The PDK used here is ASAP7 with modified .lib files: the timing, capacitance and power values were changed, while the .lef, .gds and wire RC files are unchanged. All results below are for the modified .lib, and differ from what the original PDK gives.

--- src/rtl/pwm_dt_pkg.sv ---
// Shared state encoding and defaults for the complementary PWM dead-time output stage.
package pwm_dt_pkg;

  localparam int DT_WIDTH_DEF = 8;

  typedef enum logic [2:0] {
    ST_IDLE,
    ST_ON_P,
    ST_DT_TO_N,
    ST_ON_N,
    ST_DT_TO_P
  } dt_state_t;

  // Gate-drive pair {oc, ocn} presented while the FSM sits in a given state.
  function automatic logic [1:0] drive_of(input dt_state_t s);
    case (s)
      ST_ON_P: return 2'b10;
      ST_ON_N: return 2'b01;
      default: return 2'b00;
    endcase
  endfunction

endpackage

--- src/rtl/pwm_dt_chan.sv ---
// One complementary output channel: reference edge detect, dead-time FSM and
// dead-time counter, with the gate drives registered from the next state.
module pwm_dt_chan
  import pwm_dt_pkg::*;
#(
  parameter int DT_WIDTH = DT_WIDTH_DEF
) (
  input  logic                clk,
  input  logic                rst,
  input  logic                i_en,
  input  logic                i_ref,
  input  logic [DT_WIDTH-1:0] i_dtg,
  output logic                o_oc,
  output logic                o_ocn
);

  logic                r_ref_prev;
  dt_state_t           r_state;
  logic [DT_WIDTH-1:0] r_cnt;
  logic                r_oc;
  logic                r_ocn;

  logic                w_rise;
  logic                w_fall;
  logic                w_dt_zero;
  logic [DT_WIDTH-1:0] w_load;
  dt_state_t           w_state_next;
  logic [DT_WIDTH-1:0] w_cnt_next;

  assign w_rise    = i_ref & ~r_ref_prev;
  assign w_fall    = ~i_ref & r_ref_prev;
  assign w_dt_zero = (i_dtg == '0);
  // Entry edge counts as the first dead-time cycle, so load dtg-1.
  assign w_load    = i_dtg - DT_WIDTH'(1);

  always_comb begin
    w_state_next = r_state;
    w_cnt_next   = r_cnt;
    if (!i_en) begin
      w_state_next = ST_IDLE;
      w_cnt_next   = '0;
    end else if (w_rise) begin
      if (w_dt_zero) begin
        w_state_next = ST_ON_P;
      end else begin
        w_state_next = ST_DT_TO_P;
        w_cnt_next   = w_load;
      end
    end else if (w_fall) begin
      if (w_dt_zero) begin
        w_state_next = ST_ON_N;
      end else begin
        w_state_next = ST_DT_TO_N;
        w_cnt_next   = w_load;
      end
    end else begin
      case (r_state)
        ST_IDLE: w_state_next = i_ref ? ST_ON_P : ST_ON_N;
        ST_DT_TO_P: begin
          if (r_cnt == '0) w_state_next = ST_ON_P;
          else             w_cnt_next   = r_cnt - DT_WIDTH'(1);
        end
        ST_DT_TO_N: begin
          if (r_cnt == '0) w_state_next = ST_ON_N;
          else             w_cnt_next   = r_cnt - DT_WIDTH'(1);
        end
        default: ;
      endcase
    end
  end

  always_ff @(posedge clk or posedge rst) begin
    if (rst) begin
      r_ref_prev <= 1'b0;
      r_state    <= ST_IDLE;
      r_cnt      <= '0;
      r_oc       <= 1'b0;
      r_ocn      <= 1'b0;
    end else begin
      r_ref_prev     <= i_ref;
      r_state        <= w_state_next;
      r_cnt          <= w_cnt_next;
      {r_oc, r_ocn}  <= drive_of(w_state_next);
    end
  end

  assign o_oc  = r_oc;
  assign o_ocn = r_ocn;

endmodule

--- src/rtl/pwm_deadtime_out.sv ---
// Two-channel complementary PWM output stage with dead-time insertion.
// Define PWM_DT_BREAK_EN to compile in the break input and sticky brk_flag.
module pwm_deadtime_out
  import pwm_dt_pkg::*;
#(
  parameter int DT_WIDTH = DT_WIDTH_DEF
) (
  input  logic                clk,
  input  logic                rst,
  input  logic                pwm_ch1,
  input  logic                pwm_ch2,
  input  logic [DT_WIDTH-1:0] dtg,
  input  logic                moe,
  input  logic                break_in,
  input  logic                brk_clr,
  output logic                oc1,
  output logic                oc1n,
  output logic                oc2,
  output logic                oc2n,
  output logic                brk_flag
);

  logic [1:0] w_ref;
  logic [1:0] w_oc;
  logic [1:0] w_ocn;
  logic       w_en;

  assign w_ref = {pwm_ch2, pwm_ch1};

`ifdef PWM_DT_BREAK_EN
  logic r_brk_flag;

  // Break wins over clear; outputs stay parked until the flag is cleared.
  always_ff @(posedge clk or posedge rst) begin
    if (rst)          r_brk_flag <= 1'b0;
    else if (break_in) r_brk_flag <= 1'b1;
    else if (brk_clr)  r_brk_flag <= 1'b0;
  end

  assign w_en     = moe & ~break_in & ~r_brk_flag;
  assign brk_flag = r_brk_flag;
`else
  logic w_unused_brk;

  assign w_unused_brk = break_in ^ brk_clr;
  assign w_en         = moe;
  assign brk_flag     = 1'b0;
`endif

  generate
    for (genvar gi = 0; gi < 2; gi++) begin : g_chan
      pwm_dt_chan #(
        .DT_WIDTH(DT_WIDTH)
      ) u_chan (
        .clk   (clk),
        .rst   (rst),
        .i_en  (w_en),
        .i_ref (w_ref[gi]),
        .i_dtg (dtg),
        .o_oc  (w_oc[gi]),
        .o_ocn (w_ocn[gi])
      );
    end
  endgenerate

  assign oc1  = w_oc[0];
  assign oc1n = w_ocn[0];
  assign oc2  = w_oc[1];
  assign oc2n = w_ocn[1];

endmodule

--- config.mk ---
export PLATFORM = asap7
export DESIGN_NAME = pwm_deadtime_out
export DESIGN_NICKNAME = d
export VERILOG_FILES = /design/src/rtl/pwm_dt_pkg.sv /design/src/rtl/pwm_dt_chan.sv /design/src/rtl/pwm_deadtime_out.sv
export SDC_FILE = /design/constraint.sdc
export NUM_CORES = 1
export LEC_CHECK = 0
export BC_NLDM_LIB_FILES = /design/modified/asap7sc7p5t_AO_RVT_FF_nldm_211120.lib /design/modified/asap7sc7p5t_INVBUF_RVT_FF_nldm_220122.lib /design/modified/asap7sc7p5t_OA_RVT_FF_nldm_211120.lib /design/modified/asap7sc7p5t_SIMPLE_RVT_FF_nldm_211120.lib /design/modified/asap7sc7p5t_SEQ_RVT_FF_nldm_220123.lib
export BUFFER_PORTS_ARGS = -buffer_cell BUFx2_ASAP7_75t_R
export CORE_MARGIN = 1
export CORE_UTILIZATION = 50
export CORNER = BC
export DETAILED_ROUTE_END_ITERATION = 6
export PLACE_DENSITY = 0.73
export SETUP_SLACK_MARGIN = 10.0
export SLEW_MARGIN = 40
export SYNTH_ARGS = -nofsm -noshare
export SYNTH_HDL_FRONTEND = slang
export SYNTH_SLANG_ARGS = --single-unit
--- constraint.sdc ---
# times in ps, capacitances in fF
create_clock -name clk -period 275 [get_ports clk]
set_clock_uncertainty 15 [all_clocks]
set_input_delay 82.5 -clock clk [delete_from_list [all_inputs] [get_ports clk]]
set_output_delay 82.5 -clock clk [all_outputs]
set_load 1 [all_outputs]
--- asap7_excerpts/config.mk ---
# Some lines of asap7/config.mk
# A value set with ?= is a default, which the design's own settings replace.
export DONT_USE_CELLS          = *x1p*_ASAP7* *xp*_ASAP7*
export DONT_USE_CELLS          += SDF* ICG*
export IO_PLACER_H             ?= M4
export IO_PLACER_V             ?= M5
export MIN_ROUTING_LAYER       ?= M2
export MIN_CLK_ROUTING_LAYER   ?= M4
export MAX_ROUTING_LAYER       ?= M7
--- asap7_excerpts/tech.lef ---
# Some lines of asap7/lef/asap7_tech_1x_201209.lef
LAYER M1
  TYPE ROUTING ;
  DIRECTION VERTICAL ;
  PITCH 0.036 ;
  WIDTH 0.018 ;
END M1
LAYER M2
  TYPE ROUTING ;
  DIRECTION HORIZONTAL ;
  WIDTH 0.018 ;
  PITCH 0.045 0.036 ;
END M2
LAYER M3
  TYPE ROUTING ;
  DIRECTION VERTICAL ;
  PITCH 0.036 ;
  WIDTH 0.018 ;
END M3
LAYER M4
  TYPE ROUTING ;
  DIRECTION HORIZONTAL ;
  PITCH 0.048 ;
  WIDTH 0.024 ;
END M4
LAYER M5
  TYPE ROUTING ;
  DIRECTION VERTICAL ;
  PITCH 0.048 ;
  WIDTH 0.024 ;
END M5
LAYER M6
  TYPE ROUTING ;
  DIRECTION HORIZONTAL ;
  PITCH 0.064 ;
  WIDTH 0.032 ;
END M6
LAYER M7
  TYPE ROUTING ;
  DIRECTION VERTICAL ;
  PITCH 0.064 ;
  WIDTH 0.032 ;
  TYPE ROUTING ;
  DIRECTION VERTICAL ;
END M7
# Some lines of asap7/lef/asap7sc7p5t_28_R_1x_220121a.lef
SITE asap7sc7p5t
  CLASS CORE ;
  SIZE 0.054 BY 0.270 ;
END asap7sc7p5t
--- asap7_excerpts/setRC.tcl ---
# Some lines of asap7/setRC.tcl
# kohm/um and fF/um, for estimates until the routed wires are extracted.
set_layer_rc -layer M2 -resistance 4.62311E-02 -capacitance 1.84542E-01
set_layer_rc -layer M3 -resistance 3.63251E-02 -capacitance 1.53955E-01
set_layer_rc -layer M4 -resistance 2.03083E-02 -capacitance 1.89434E-01
set_layer_rc -layer M5 -resistance 1.93005E-02 -capacitance 1.71593E-01
set_layer_rc -layer M6 -resistance 1.18619E-02 -capacitance 1.76146E-01
set_layer_rc -layer M7 -resistance 1.25311E-02 -capacitance 1.47030E-01
set_wire_rc -signal -resistance 3.23151E-02 -capacitance 1.73323E-01
set_wire_rc -clock -resistance 5.13971E-02 -capacitance 1.44549E-01
--- asap7_excerpts/modified/cells.lib ---
/* Modified .lib (not the original ASAP7 values) */
/* Excerpt of the modified library that the flow read. It holds, for a selection of cell families,
   the type with the most instances after synthesis (run 1). It also covers part of the worst setup
   path after layout (run 1). Some of that path's arcs have their delay table, with only the index
   points near the path's slews and loads. Where several tables fit an arc's edges, the slowest sets
   its delay; tables that set no delay on this path are left out. The other tables are samples, cut
   to their first index points. All files have the units and conditions of the first. Other cells,
   attributes and tables are omitted. */
/* /design/modified/asap7sc7p5t_AO_RVT_FF_nldm_211120.lib (modified) */
library (asap7sc7p5t_AO_RVT_FF_nldm_211120) {
  delay_model : table_lookup;
  capacitive_load_unit (1,ff);
  leakage_power_unit : "1pW";
  time_unit : "1ps";
  voltage_unit : "1V";
  nom_voltage : 0.77;
  lu_table_template (delay_template_7x7_x1) {
    variable_1 : input_net_transition;
    variable_2 : total_output_net_capacitance;
  }
  power_lut_template (power_template_7x7_x1) {
    variable_1 : input_transition_time;
    variable_2 : total_output_net_capacitance;
  }
  cell (AO21x1_ASAP7_75t_R) {
    area : 0.08748;
    leakage_power () {
      value : 71.3531;
    }
    pin (Y) {
      direction : output;
      function : "(A1 * A2) + (B)";
      timing () {
        related_pin : "B";
        timing_sense : positive_unate;
        timing_type : combinational;
        when : "(!A1 * A2)";
        cell_rise (delay_template_7x7_x1) {
          index_1 ("20, 40");
          index_2 ("0.72, 1.44, 2.88");
          values ( \
            "24.1392, 27.8591, 34.7261", \
            "29.0552, 32.7913, 39.6431" \
          );
        }
      }
      internal_power () {
        related_pin : "B";
        when : "(!A1 * !A2)";
        rise_power (power_template_7x7_x1) {
          index_1 ("5, 10, 20");
          index_2 ("0.72, 1.44, 2.88");
          values ( \
            "0.144493, 0.151291, 0.157186", \
            "0.137555, 0.143149, 0.14925", \
            "0.133493, 0.138563, 0.145007" \
          );
        }
      }
    }
    pin (A1) {
      direction : input;
      capacitance : 0.638608;
    }
    pin (A2) {
      direction : input;
      capacitance : 0.653198;
    }
    pin (B) {
      direction : input;
      capacitance : 0.653497;
    }
  }
  cell (AO32x2_ASAP7_75t_R) {
    area : 0.13122;
    pin (Y) {
      direction : output;
      function : "(A1 * A2 * A3) + (B1 * B2)";
      timing () {
        related_pin : "B1";
        timing_sense : positive_unate;
        timing_type : combinational;
        when : "(A1 * A2 * !A3 * B2)";
        cell_rise (delay_template_7x7_x1) {
          index_1 ("10, 20, 40");
          index_2 ("1.44, 2.88");
          values ( \
            "38.8221, 44.2198", \
            "43.8493, 49.197", \
            "52.6039, 58.0455" \
          );
        }
      }
    }
    pin (A1) {
      direction : input;
      capacitance : 0.57878;
    }
    pin (A2) {
      direction : input;
      capacitance : 0.48363;
    }
    pin (A3) {
      direction : input;
      capacitance : 0.532731;
    }
    pin (B1) {
      direction : input;
      capacitance : 0.50198;
    }
    pin (B2) {
      direction : input;
      capacitance : 0.45694;
    }
  }
  cell (AOI211x1_ASAP7_75t_R) {
    area : 0.17496;
    pin (Y) {
      direction : output;
      function : "(!A1 * !B * !C) + (!A2 * !B * !C)";
      timing () {
        related_pin : "A2";
        timing_sense : negative_unate;
        timing_type : combinational;
        cell_fall (delay_template_7x7_x1) {
          index_1 ("20, 40");
          index_2 ("1.44, 2.88");
          values ( \
            "32.851, 43.1728", \
            "42.0362, 53.7115" \
          );
        }
      }
    }
    pin (A1) {
      direction : input;
      capacitance : 0.943243;
    }
    pin (A2) {
      direction : input;
      capacitance : 1.02691;
    }
    pin (B) {
      direction : input;
      capacitance : 1.00433;
    }
    pin (C) {
      direction : input;
      capacitance : 1.09147;
    }
  }
}
/* /design/modified/asap7sc7p5t_INVBUF_RVT_FF_nldm_220122.lib (modified) */
library (asap7sc7p5t_INVBUF_RVT_FF_nldm_211120) {
  lu_table_template (delay_template_7x7_x1) {
    variable_1 : input_net_transition;
    variable_2 : total_output_net_capacitance;
  }
  cell (BUFx2_ASAP7_75t_R) {
    area : 0.0729;
    leakage_power () {
      value : 75.6714;
    }
    pin (Y) {
      direction : output;
      function : "A";
      timing () {
        related_pin : "A";
        timing_sense : positive_unate;
        timing_type : combinational;
        cell_rise (delay_template_7x7_x1) {
          index_1 ("5, 10");
          index_2 ("1.44, 2.88, 5.76");
          values ( \
            "13.0897, 15.4487, 19.6318", \
            "14.6625, 17.0155, 21.2012" \
          );
        }
      }
    }
    pin (A) {
      direction : input;
      capacitance : 0.427011;
    }
  }
  cell (INVx1_ASAP7_75t_R) {
    area : 0.04374;
    leakage_power () {
      value : 38.8133;
    }
    pin (Y) {
      direction : output;
      function : "!A";
      timing () {
        related_pin : "A";
        timing_sense : negative_unate;
        timing_type : combinational;
        cell_rise (delay_template_7x7_x1) {
          index_1 ("5, 10, 20");
          index_2 ("0.72, 1.44, 2.88");
          values ( \
            "8.18542, 11.2978, 17.3924", \
            "10.5148, 13.9481, 20.0152", \
            "13.8113, 18.3718, 25.5581" \
          );
        }
      }
    }
    pin (A) {
      direction : input;
      capacitance : 0.642693;
    }
  }
}
/* /design/modified/asap7sc7p5t_OA_RVT_FF_nldm_211120.lib (modified) */
library (asap7sc7p5t_OA_RVT_FF_nldm_211120) {
  lu_table_template (delay_template_7x7_x1) {
    variable_1 : input_net_transition;
    variable_2 : total_output_net_capacitance;
  }
  power_lut_template (power_template_7x7_x1) {
    variable_1 : input_transition_time;
    variable_2 : total_output_net_capacitance;
  }
  cell (OA21x2_ASAP7_75t_R) {
    area : 0.10206;
    leakage_power () {
      value : 131.416;
    }
    pin (Y) {
      direction : output;
      function : "(A1 * B) + (A2 * B)";
      internal_power () {
        related_pin : "B";
        when : "(!A1 * A2)";
        rise_power (power_template_7x7_x1) {
          index_1 ("5, 10, 20");
          index_2 ("1.44, 2.88, 5.76");
          values ( \
            "0.205623, 0.215139, 0.225743", \
            "0.200036, 0.20892, 0.220087", \
            "0.195532, 0.201889, 0.205805" \
          );
        }
      }
    }
    pin (A1) {
      direction : input;
      capacitance : 0.655458;
    }
    pin (A2) {
      direction : input;
      capacitance : 0.687399;
    }
    pin (B) {
      direction : input;
      capacitance : 0.6745;
    }
  }
  cell (OAI21x1_ASAP7_75t_R) {
    area : 0.11664;
    pin (Y) {
      direction : output;
      function : "(!A1 * !A2) + (!B)";
      timing () {
        related_pin : "A2";
        timing_sense : negative_unate;
        timing_type : combinational;
        cell_rise (delay_template_7x7_x1) {
          index_1 ("40, 80, 160");
          index_2 ("1.44, 2.88");
          values ( \
            "26.4375, 34.152", \
            "34.06, 43.5782", \
            "45.6444, 57.4181" \
          );
        }
      }
    }
    pin (A1) {
      direction : input;
      capacitance : 1.31356;
    }
    pin (A2) {
      direction : input;
      capacitance : 1.14366;
    }
    pin (B) {
      direction : input;
      capacitance : 1.46162;
    }
  }
}
/* /design/modified/asap7sc7p5t_SIMPLE_RVT_FF_nldm_211120.lib (modified) */
library (asap7sc7p5t_SIMPLE_RVT_FF_nldm_250407) {
  lu_table_template (delay_template_7x7) {
    variable_1 : input_net_transition;
    variable_2 : total_output_net_capacitance;
  }
  cell (AND3x1_ASAP7_75t_R) {
    area : 0.08748;
    cell_leakage_power : 69.6409;
    leakage_power () {
      value : 69.6409;
    }
    pin (Y) {
      direction : output;
      function : "(A * B * C)";
    }
    pin (A) {
      direction : input;
      capacitance : 0.666388;
    }
    pin (B) {
      direction : input;
      capacitance : 0.624696;
    }
    pin (C) {
      direction : input;
      capacitance : 0.658325;
    }
  }
  cell (AND4x1_ASAP7_75t_R) {
    area : 0.10206;
    pin (Y) {
      direction : output;
      function : "(A * B * C * D)";
      timing () {
        related_pin : "A";
        timing_sense : positive_unate;
        timing_type : combinational;
        cell_rise (delay_template_7x7) {
          index_1 ("20, 40, 80");
          index_2 ("0.72, 1.44, 2.88, 5.76");
          values ( \
            "24.8336, 27.9629, 33.2131, 42.3789", \
            "28.9582, 32.1466, 37.5491, 46.8672", \
            "35.0091, 38.1475, 43.4415, 52.7482" \
          );
        }
      }
    }
    pin (A) {
      direction : input;
      capacitance : 0.670742;
    }
    pin (B) {
      direction : input;
      capacitance : 0.626136;
    }
    pin (C) {
      direction : input;
      capacitance : 0.624353;
    }
    pin (D) {
      direction : input;
      capacitance : 0.642657;
    }
  }
  cell (NAND2x1_ASAP7_75t_R) {
    area : 0.08748;
    cell_leakage_power : 88.3576;
    leakage_power () {
      value : 88.3576;
    }
    pin (Y) {
      direction : output;
      function : "(!A) + (!B)";
      timing () {
        related_pin : "A";
        timing_sense : negative_unate;
        timing_type : combinational;
        cell_rise (delay_template_7x7) {
          index_1 ("5, 10");
          index_2 ("0.72, 1.44");
          values ( \
            "10.4692, 13.1722", \
            "12.6819, 15.4011" \
          );
        }
      }
    }
    pin (A) {
      direction : input;
      capacitance : 0.927923;
    }
    pin (B) {
      direction : input;
      capacitance : 0.929273;
    }
  }
  cell (NOR2x1_ASAP7_75t_R) {
    area : 0.08748;
    cell_leakage_power : 40.3682;
    leakage_power () {
      value : 40.3682;
    }
    pin (Y) {
      direction : output;
      function : "(!A * !B)";
      timing () {
        related_pin : "A";
        timing_sense : negative_unate;
        timing_type : combinational;
        cell_rise (delay_template_7x7) {
          index_1 ("5, 10");
          index_2 ("0.72, 1.44");
          values ( \
            "9.47291, 12.1103", \
            "11.1745, 13.896" \
          );
        }
      }
    }
    pin (A) {
      direction : input;
      capacitance : 1.12212;
    }
    pin (B) {
      direction : input;
      capacitance : 1.13732;
    }
  }
  cell (OR3x1_ASAP7_75t_R) {
    area : 0.08748;
    cell_leakage_power : 131.78;
    leakage_power () {
      value : 131.78;
    }
    pin (Y) {
      direction : output;
      function : "(A) + (B) + (C)";
      timing () {
        related_pin : "A";
        timing_sense : positive_unate;
        timing_type : combinational;
        cell_rise (delay_template_7x7) {
          index_1 ("5, 10");
          index_2 ("0.72, 1.44");
          values ( \
            "10.8842, 13.152", \
            "12.4175, 14.6882" \
          );
        }
      }
    }
    pin (A) {
      direction : input;
      capacitance : 0.666769;
    }
    pin (B) {
      direction : input;
      capacitance : 0.625451;
    }
    pin (C) {
      direction : input;
      capacitance : 0.659193;
    }
  }
  cell (TIEHIx1_ASAP7_75t_R) {
    area : 0.04374;
    cell_leakage_power : 1.107;
    leakage_power () {
      value : 1.107;
    }
    pin (H) {
      direction : output;
      function : "1";
    }
  }
  cell (XNOR2x2_ASAP7_75t_R) {
    area : 0.16038;
    cell_leakage_power : 160.54;
    leakage_power () {
      value : 160.54;
    }
    pin (Y) {
      direction : output;
      function : "(A * B) + (!A * !B)";
      timing () {
        related_pin : "A";
        timing_sense : non_unate;
        timing_type : combinational;
        cell_rise (delay_template_7x7) {
          index_1 ("5, 10, 20");
          index_2 ("1.44, 2.88, 5.76");
          values ( \
            "19.2838, 21.3925, 25.1784", \
            "20.3584, 22.4721, 26.2541", \
            "22.239, 24.35, 28.1418" \
          );
        }
      }
    }
    pin (A) {
      direction : input;
      capacitance : 1.03895;
    }
    pin (B) {
      direction : input;
      capacitance : 0.973766;
    }
  }
}
/* /design/modified/asap7sc7p5t_SEQ_RVT_FF_nldm_220123.lib (modified) */
library (asap7sc7p5t_SEQ_RVT_FF_nldm_220123) {
  lu_table_template (delay_template_7x7) {
    variable_1 : input_net_transition;
    variable_2 : total_output_net_capacitance;
  }
  power_lut_template (passive_power_template_7x1) {
    variable_1 : input_transition_time;
  }
  cell (DFFASRHQNx1_ASAP7_75t_R) {
    area : 0.37908;
    leakage_power () {
      value : 308.887;
    }
    pin (QN) {
      direction : output;
      function : "IQN";
      timing () {
        related_pin : "CLK";
        timing_sense : non_unate;
        timing_type : rising_edge;
        cell_rise (delay_template_7x7) {
          index_1 ("20, 40, 80");
          index_2 ("0.72, 1.44");
          values ( \
            "65.0435, 70.6405", \
            "71.2695, 76.8447", \
            "79.3792, 84.9819" \
          );
        }
      }
    }
    pin (CLK) {
      direction : input;
      capacitance : 0.503152;
      internal_power () {
        when : "(!D * !RESETN * !SETN * !QN)";
        rise_power (passive_power_template_7x1) {
          index_1 ("5, 10, 20");
          values ( \
            "0.331155, 0.326363, 0.321722" \
          );
        }
      }
    }
    pin (D) {
      direction : input;
      capacitance : 0.623429;
    }
    pin (RESETN) {
      direction : input;
      capacitance : 0.802909;
    }
    pin (SETN) {
      direction : input;
      capacitance : 1.16446;
    }
    ff (IQN,IQNN) {
      clear : "!SETN";
      clocked_on : "CLK";
      next_state : "!D";
      preset : "!RESETN";
    }
  }
}
Results with the modified .lib:
Use of the excerpt's cells after synthesis (run 1)

Cells by type:

| cell type        | number | total area (um^2) |
|---|---|---|
| INVx1            | 32     | 1.400 |
| DFFASRHQNx1      | 28     | 10.614 |
| AO21x1           | 24     | 2.100 |
| AND3x1           | 16     | 1.400 |
| BUFx2            | 15     | 1.094 |
| OA21x2           | 14     | 1.429 |
| OR3x1            | 11     | 0.962 |
| AND4x1           | 8      | 0.816 |
| NAND2x1          | 8      | 0.700 |
| XNOR2x2          | 6      | 0.962 |
| NOR2x1           | 6      | 0.525 |
| OAI21x1          | 5      | 0.583 |
| AOI211x1         | 2      | 0.350 |
| AO32x2           | 1      | 0.131 |
| TIEHIx1          | 1      | 0.044 |
| other types (18) | 50     | 5.817 |
| all cells        | 227    | 28.927 |

Slew, load and delay along the final worst setup path (run 1)

With extracted wires. A load is pins plus wire; the timer also models wire resistance, so a delay can differ from the table's value at that load.

Path kind: flip-flop to flip-flop
Clock arrival at the launching flip-flop: 36.4 ps

Arcs:

| cell type   | arc       | edge in and out | input wire delay (ps) | input slew (ps) | output load (fF) | arc delay (ps) | arrival at the output (ps) |
|---|---|---|---|---|---|---|---|
| DFFASRHQNx1 | CLK -> QN | rise -> rise    | 0.0                   | 32.9            | 1.42             | 74.4           | 110.8 |
| AND4x1      | A -> Y    | rise -> rise    | 0.2                   | 28.7            | 2.07             | 31.9           | 142.9 |
| AOI211x1    | A2 -> Y   | rise -> fall    | 0.4                   | 20.7            | 2.11             | 37.9           | 181.1 |
| OAI21x1     | A2 -> Y   | fall -> rise    | 0.3                   | 51.1            | 1.60             | 29.4           | 210.9 |
| AO21x1      | B -> Y    | rise -> rise    | 0.1                   | 35.6            | 0.75             | 28.1           | 239.1 |
| AO32x2      | B1 -> Y   | rise -> rise    | 0.1                   | 13.7            | 0.76             | 38.1           | 277.3 |

Arrival: 277.4 ps
Data required time: 280.3 ps
Setup slack: 3.0 ps

Results with the modified .lib:
==> results of run 1 <==
## cell families after synthesis
kind of cell	synth area share
and+or+nand+nor	0.233
AOI/OAI and AO/OA	0.256
other	0.00302
buffers and inverters	0.0912
xor gates and xnor gates	0.0499
DFF	0.367
## power by group through the flow
stage	Combinational, uW	Sequential, uW	Clock, uW
after CTS	276	151	59.0
final	281	151	57.9
after floorplan	182	160	0
after global routing	291	153	62.6
after detailed placement	265	155	0
after global placement	263	155	0
## routing by layer
layer | GRT usage | vias up
M7 | 0 | -
M4 | 0.0178 | 8
M5 | 0.0133 | 0
M3 | 0.171 | 132
M1 | - | 979
M6 | 0 | 0
M2 | 0.208 | 1319
## stage by stage
stage | cell area, sq um | util
after global routing | 39.2 | 0.712
after floorplan | 30.7 | -
after CTS | 39.0 | 0.707
final | 39.2 | 0.712
after detailed placement | 38.0 | 0.689
after global placement | 38.0 | 0.689
## worst max-delay path, delay by kind of cell, from the launching register on
family           cells  cell delay [ps]
flip-flops           1               74
AO/OA/AOI/OAI        4              134
AND/OR/NAND/NOR      1               32
## layout make-up
| type | count | area (sq um) |
|---|---|---|
| timing repair buffer | 91 | 8.08 |
| multi-input combinational | 149 | 16.1 |
| tie | 29 | 1.27 |
| fill | 319 | 15.9 |
| inverter | 32 | 1.41 |
| sequential | 28 | 10.6 |
| clock buffer | 3 | 0.219 |
| tap | 54 | 1.57 |
## sequential cells by signal, indices dropped and copies added (netlist names)
register,count
g_chan.u_chan.o_oc,2
g_chan.u_chan.o_ocn,2
g_chan.u_chan.r_cnt,16
g_chan.u_chan.r_ref_prev,2
g_chan.u_chan.r_state,6
## repair_timing
action                                  4_1_cts  5_1_grt
setup buffers                                 6        4
resized for setup                             2        2
endpoints found under the setup margin        8       20
pin swaps                                     5       10
## final timing paths
kind / startpoint / end / slack [ps] / depth (start not counted)
max in group asynchronous: rst / g_chan[0].u_chan.r_cnt[4]$_DFFE_PP0P_ / 189 / 3
min reg2reg: g_chan[1].u_chan.r_cnt[6]$_DFFE_PP0P_ / g_chan[1].u_chan.r_cnt[6]$_DFFE_PP0P_ / 61 / 2
max: g_chan[0].u_chan.r_cnt[7]$_DFFE_PP0P_ / g_chan[0].u_chan.r_cnt[7]$_DFFE_PP0P_ / 3 / 5
max reg2reg: g_chan[0].u_chan.r_cnt[7]$_DFFE_PP0P_ / g_chan[0].u_chan.r_cnt[7]$_DFFE_PP0P_ / 3 / 5
min in group asynchronous: rst / g_chan[1].u_chan.r_cnt[6]$_DFFE_PP0P_ / 35 / 3
min: pwm_ch2 / g_chan[1].u_chan.r_ref_prev$_DFF_PP0_ / 18 / 1
## cells in the final DEF, fill, tap and decap left out, types with 7 or more instances in the layout
master	n
AO32x1	8
BUFx3	69
AND2x2	7
AND4x1	7
AND3x1	16
DFFASRHQNx1	28
OR3x1	11
OA21x2	14
INVx1	31
AO21x1	24
BUFx2	19
NAND2x1	8
TIEHIx1	28
==> parameters.txt, run 1 <==
Parameter                              Value

Status
  Status ... finished clean

Timing
  Final count of negative-setup-slack endpoints ... 0
  Max-slew headroom at the worst pin ... 0.803
  Min cycle time layout ... between 200 and 300 ps
  Total negative slack ... 0 ps
  Unrepaired setup endpoints after global routing ... true
  Total count of hold-check failures in the final report ... 0
  Setup WS post-layout ... roughly 3.0 ps
  Final worst-path cycle share ... 0.989
  Pins over their slew limit ... 0
  Slew @ Worst Pin ... 63.1 ps
  Maximum frequency from static timing analysis ... around 3.7 GHz
  Post-route worst hold slack ... 18.5 ps

Logic synthesis
  Synth warn ... 1
  Commonest register cell after synthesis ... DFFASRHQNx1
  Cell taking the most area after synthesis ... DFFASRHQNx1
  Number of library cell types mapped by synthesis ... 33
  Synth Register Bits ... 28
  Commonest cells post-synth ... INVx1, DFFASRHQNx1, AO21x1
  Sequential cell area fraction in the yosys report ... 0.367
  Average size of a mapped cell ... ~0.13 sq um
  Area of the mapped netlist ... ~29 sq um
  Cells taking the most area after synthesis ... DFFASRHQNx1, AO21x1, OA21x2
  Most numerous cell in the Yosys netlist ... INVx1
  Cell count after synthesis ... about 230
  Share of flip-flops with an asynchronous set or reset ... 1.00
  Post-synth top area share ... 0.367

Pwr
  Sequential Power Share ... 0.308
  Static leakage ... about 0.026 uW
  Cell-internal power ... around 320 uW
  Part of the total power dissipated in the clock network ... 0.118
  VDD IR max ... 0.00295 V
  Combinational fraction of design power ... 0.573
  Net switching fraction of the power ... 0.356
  PD cells ... approximately 12000 mW/mm^2
  Total chip power ... about 490 uW
  Net switching power ... ~170 uW

Floorplanning
  Total Die Area ... 92.3 sq um
  Cell row count ... 27
  DIE WIDTH ... 9.61 um
  Core box area ... 55.1 sq um
  Die boundary height ... 9.61 um
  Starting density of the core ... 0.525
  I/O pin total ... 20

Flow run
  MaxCap Viol Count ... 0

Layout
  Fraction of final layout cells with drive strength greater than 1 ... 0.431
  Signed area change from the synthesized netlist to the final layout ... 35.6%
  ANT cells ... 0
  Non-filler cells, final ... about 390
  Total number of nets in the final design ... 349

Route
  Routed M4 length ... 53 um
  Routed length on M3 ... between 300 and 400 um
  M2 routed wirelength after detailed routing ... 239 um
  Highest signal layer in the routed design ... M5
  Iter 0 DRT Violations ... 40
  WL/cell ... 1.56 um
  Number of vias per cell after detailed routing ... 6.32
  Number of nets with antenna violations after routing ... 0
  Post-Route WL ... 601 um
  DRC violation count after routing ... 0
  Number of detailed-route iterations in the first pass ... 4
  Vias after detailed routing ... 2438

Clock network
  CTS root buffer ... BUFx2
  Clock latency of the later-clocked register in the worst-skew pair ... about 37 ps
  TritonCTS clock tree ... done
  Cts-stage hold buffer count ... 0
  Clock input transition at the sequential cells of the worst setup and hold paths ... 33 ps
  Worst-case clock buffer depth ... 2
  TritonCTS buffer count ... 3
  Number of H-tree levels ... 1
  Clk sink count ... 28

Placement
  Placement Setup Slack ... -27.0 ps
  Routability congestion estimate from global placement ... between 0.5 and 0.6
  Cells after DPL ... 375
  HPWL after DPL ... between 400 and 500 um
  IO buf count ... 16

GRT
  Largest net degree at the start of global routing ... 29
  Global-route wire length before repair ... around 1000 um
  Total congestion overflow after global routing ... 0
  Global router's overall resource usage ... 0.0848
  Vias in the first global route ... ~2300

Critical path
  Worst stage delay on the critical path ... between 70 and 80 ps
  Type of the worst setup path ... reg2reg
  CP Data Arrival Time ... roughly 280 ps
  Category of the worst setup path capture point ... flip-flop
  Cell at the slowest stage of the critical path ... DFFASRHQNx1
  Startpoint types ... flip-flop
  Required @ worst endpoint ... between 200 and 300 ps
  Cell chain of the critical path ... AND4x1 > AOI211x1 > OAI21x1 > AO21x1 > AO32x2
  Biggest fanout along the worst timing path ... 2

Worst hold path
  Hold/Removal Path Class ... in2reg
Note: power is estimated with default switching activity, not from simulation.
==> run 2, diff against run 1 <==
- PLACE_DENSITY: 0.73 -> 0.69
Results with the modified .lib:
==> run 2 against run 1 <==
The flow now finishes with violations (setup timing); global-route usage grew 0.29 points; first-iteration DRC count grew 98%; register-to-register slack lost 4 ps; power is essentially flat; non-clock buffer count shrank 5; flip-flop and latch count is the same; largest cell class unchanged; cell count shrank 1.3%.
==> parameters.txt, run 2 (synthesis gave the netlist of run 1 again) <==
Parameter                              Value

Timing
  Unrepaired setup endpoints after global routing ... true
  Final count of negative-setup-slack endpoints ... 1 (+1)
  Total negative slack ... -1.12 ps (-1.12 ps)
  Min cycle time layout ... 276 ps (+4.11 ps)
  Setup WS post-layout ... -1.12 ps (-4.11 ps)
  Max-slew headroom at the worst pin ... 0.788 (-0.0150)
  Maximum frequency from static timing analysis ... 3.62 GHz (-1.5%)
  Total count of hold-check failures in the final report ... 0 (unchanged)
  Slew @ Worst Pin ... 68.0 ps (+4.81 ps)
  Pins over their slew limit ... 0 (unchanged)
  Final worst-path cycle share ... 1.00 (+0.0149)

Route
  Number of vias per cell after detailed routing ... 6.59 (+4.3%)
  Highest signal layer in the routed design ... M5
  Routed length on M3 ... 314 um (+4.3%)
  M2 routed wirelength after detailed routing ... 248 um (+3.8%)
  DRC violation count after routing ... 0 (unchanged)
  Number of nets with antenna violations after routing ... 0 (unchanged)
  WL/cell ... 1.66 um (+6.4%)
  Number of detailed-route iterations in the first pass ... 4 (unchanged)
  Iter 0 DRT Violations ... 79 (+98%)
  Post-Route WL ... 631 um (+5.0%)
  Routed M4 length ... 58 um (+9.4%)
  Vias after detailed routing ... 2511 (+3.0%)

Clock network
  Cts-stage hold buffer count ... 0 (unchanged)
  Clock input transition at the sequential cells of the worst setup and hold paths ... 36 ps (+2 ps)
  Clock latency of the later-clocked register in the worst-skew pair ... 38 ps (about the same)
  Worst-case clock buffer depth ... 2 (unchanged)
  CTS root buffer ... BUFx2
  TritonCTS clock tree ... done
  Number of H-tree levels ... 1 (unchanged)
  TritonCTS buffer count ... 3 (unchanged)
  Clk sink count ... 28 (unchanged)

Placement
  Cells after DPL ... 369 (-1.6%)
  HPWL after DPL ... 501 um (+7.0%)
  IO buf count ... 16 (unchanged)
  Routability congestion estimate from global placement ... 0.576 (+5.3%)

Critical path
  Type of the worst setup path ... reg2reg
  Category of the worst setup path capture point ... flip-flop
  Startpoint types ... flip-flop
  Slack of the worst reg-to-reg path ... -1 ps (-4 ps)
  Critical Path Source ... g_chan[1].u_chan.r_cnt[2]$_DFFE_PP0P_
  CP Data Arrival Time ... 283 ps (+6 ps)
  Biggest fanout along the worst timing path ... 6 (+4)
  Number of cells on the worst reg-to-reg path ... 5 (unchanged)
  Worst reg2reg endpoint ... g_chan[1].u_chan.r_cnt[7]$_DFFE_PP0P_
  Required @ worst endpoint ... 282 ps (+2 ps)
  Reg-to-reg startpoint ... g_chan[1].u_chan.r_cnt[2]$_DFFE_PP0P_

Status
  Status ... complete, but fails checks
  Failing checks ... setup timing

Pwr
  PD cells ... 12700 mW/mm^2 (+1.6%)
  VDD IR max ... 0.00301 V (+2.0%)
  Static leakage ... 0.0251 uW (-2.8%)

GRT
  Vias in the first global route ... 2244 (-1.7%)
  Total congestion overflow after global routing ... 0 (unchanged)
  Global-route wire length before repair ... 1020 um (+2.4%)
  Largest net degree at the start of global routing ... 29 (unchanged)
  Global router's overall resource usage ... 0.0877 (+0.00292)

Floorplanning
  DIE WIDTH ... 9.61 um (unchanged)
  Total Die Area ... 92.3 sq um (unchanged)
  Cell row count ... 27 (unchanged)
  Die boundary height ... 9.61 um (unchanged)
  Starting density of the core ... 0.525 (unchanged)
  Core box area ... 55.1 sq um (unchanged)
  I/O pin total ... 20 (unchanged)

Layout
  End-of-flow core utilization ... 0.700 (-0.0116)
  Signed area change from the synthesized netlist to the final layout ... 33.4%
  Area of the multi-input gates ... 16.1 sq um (unchanged)
  Most common cell after layout, fill and taps aside ... BUFx3
  Fraction of final layout cells with drive strength greater than 1 ... 0.425 (-0.00565)
  Most flop-heavy register ... g_chan.u_chan.r_cnt
  Most frequent cells in the layout ... BUFx3, INVx1, DFFASRHQNx1, TIEHIx1, AO21x1
  Non-filler cells, final ... 381 (-1.3%)
  Layout fillers ... 318 (-0.31%)
  Flip-flop count of the largest register after layout ... 16 (unchanged)
  ANT cells ... 0 (unchanged)
  Footprint of the flip-flops and latches ... 10.6 sq um (unchanged)
  Largest registers ... g_chan.u_chan.r_cnt (16), g_chan.u_chan.r_state (6)
  Total number of nets in the final design ... 344 (-1.4%)

Worst hold path
  Hold/Removal Path Class ... in2async

Flow run
  MaxCap Viol Count ... 0 (unchanged)
run 2: repair_timing:
item | in CTS | in global routing
setup buffers | 8 | 4
hold endpoints to repair | 0 | 0
resized for setup | 1 | 4
setup endpoints to repair | 9 | 17
pin swaps | 4 | 7
run 2: stage by stage:
step	area [sq um]	hold slack (ps)	total power, uW	worst slack (ps)
floorplan	30.7	51.7	343	-37.0
global placement	37.4	59.8	414	-29.6
CTS	38.4	30.3	487	2.27
finish	38.6	29.6	489	-1.12
detailed placement	37.4	61.0	417	-30.4
global route	38.6	28.8	505	-4.25
run 2: how the worst max path moves through the flow:
stage / to / slack (ps)
after global placement: g_chan[0].u_chan.r_cnt[5]$_DFFE_PP0P_ / -30
after global routing: g_chan[1].u_chan.r_cnt[7]$_DFFE_PP0P_ / -4
after floorplan: g_chan[0].u_chan.r_cnt[7]$_DFFE_PP0P_ / -37
final: g_chan[1].u_chan.r_cnt[7]$_DFFE_PP0P_ / -1
after CTS: g_chan[1].u_chan.r_cnt[7]$_DFFE_PP0P_ / 2
after detailed placement: g_chan[0].u_chan.r_cnt[5]$_DFFE_PP0P_ / -30
run 2: layout make-up:
cell class,instances,area share
clock buffers,3,0.00567
tie cells,29,0.0329
repair buffers,86,0.192
well taps,54,0.0408
inverters,32,0.0374
multi-input cells,149,0.416
flip-flops and latches,28,0.275
run 2: where the power goes:
part           switching (uW)  internal, uW
registers                13.7           138
clock network            43.5          15.8
logic                     120           158
run 2: worst max-delay path, cell delays in order (launching register included):
cell and delay (ps):
DFFASRHQNx1 79, AND5x2 36, AND4x2 31, OA21x2 39, AO21x1 27, AO32x1 32
run 2: metal layers:
| layer | up-vias | track usage |
|---|---|---|
| M7 | - | 0 |
| M6 | 0 | 0 |
| M5 | 0 | 0.0162 |
| M4 | 13 | 0.0155 |
| M3 | 159 | 0.180 |
| M2 | 1370 | 0.212 |
| M1 | 969 | - |
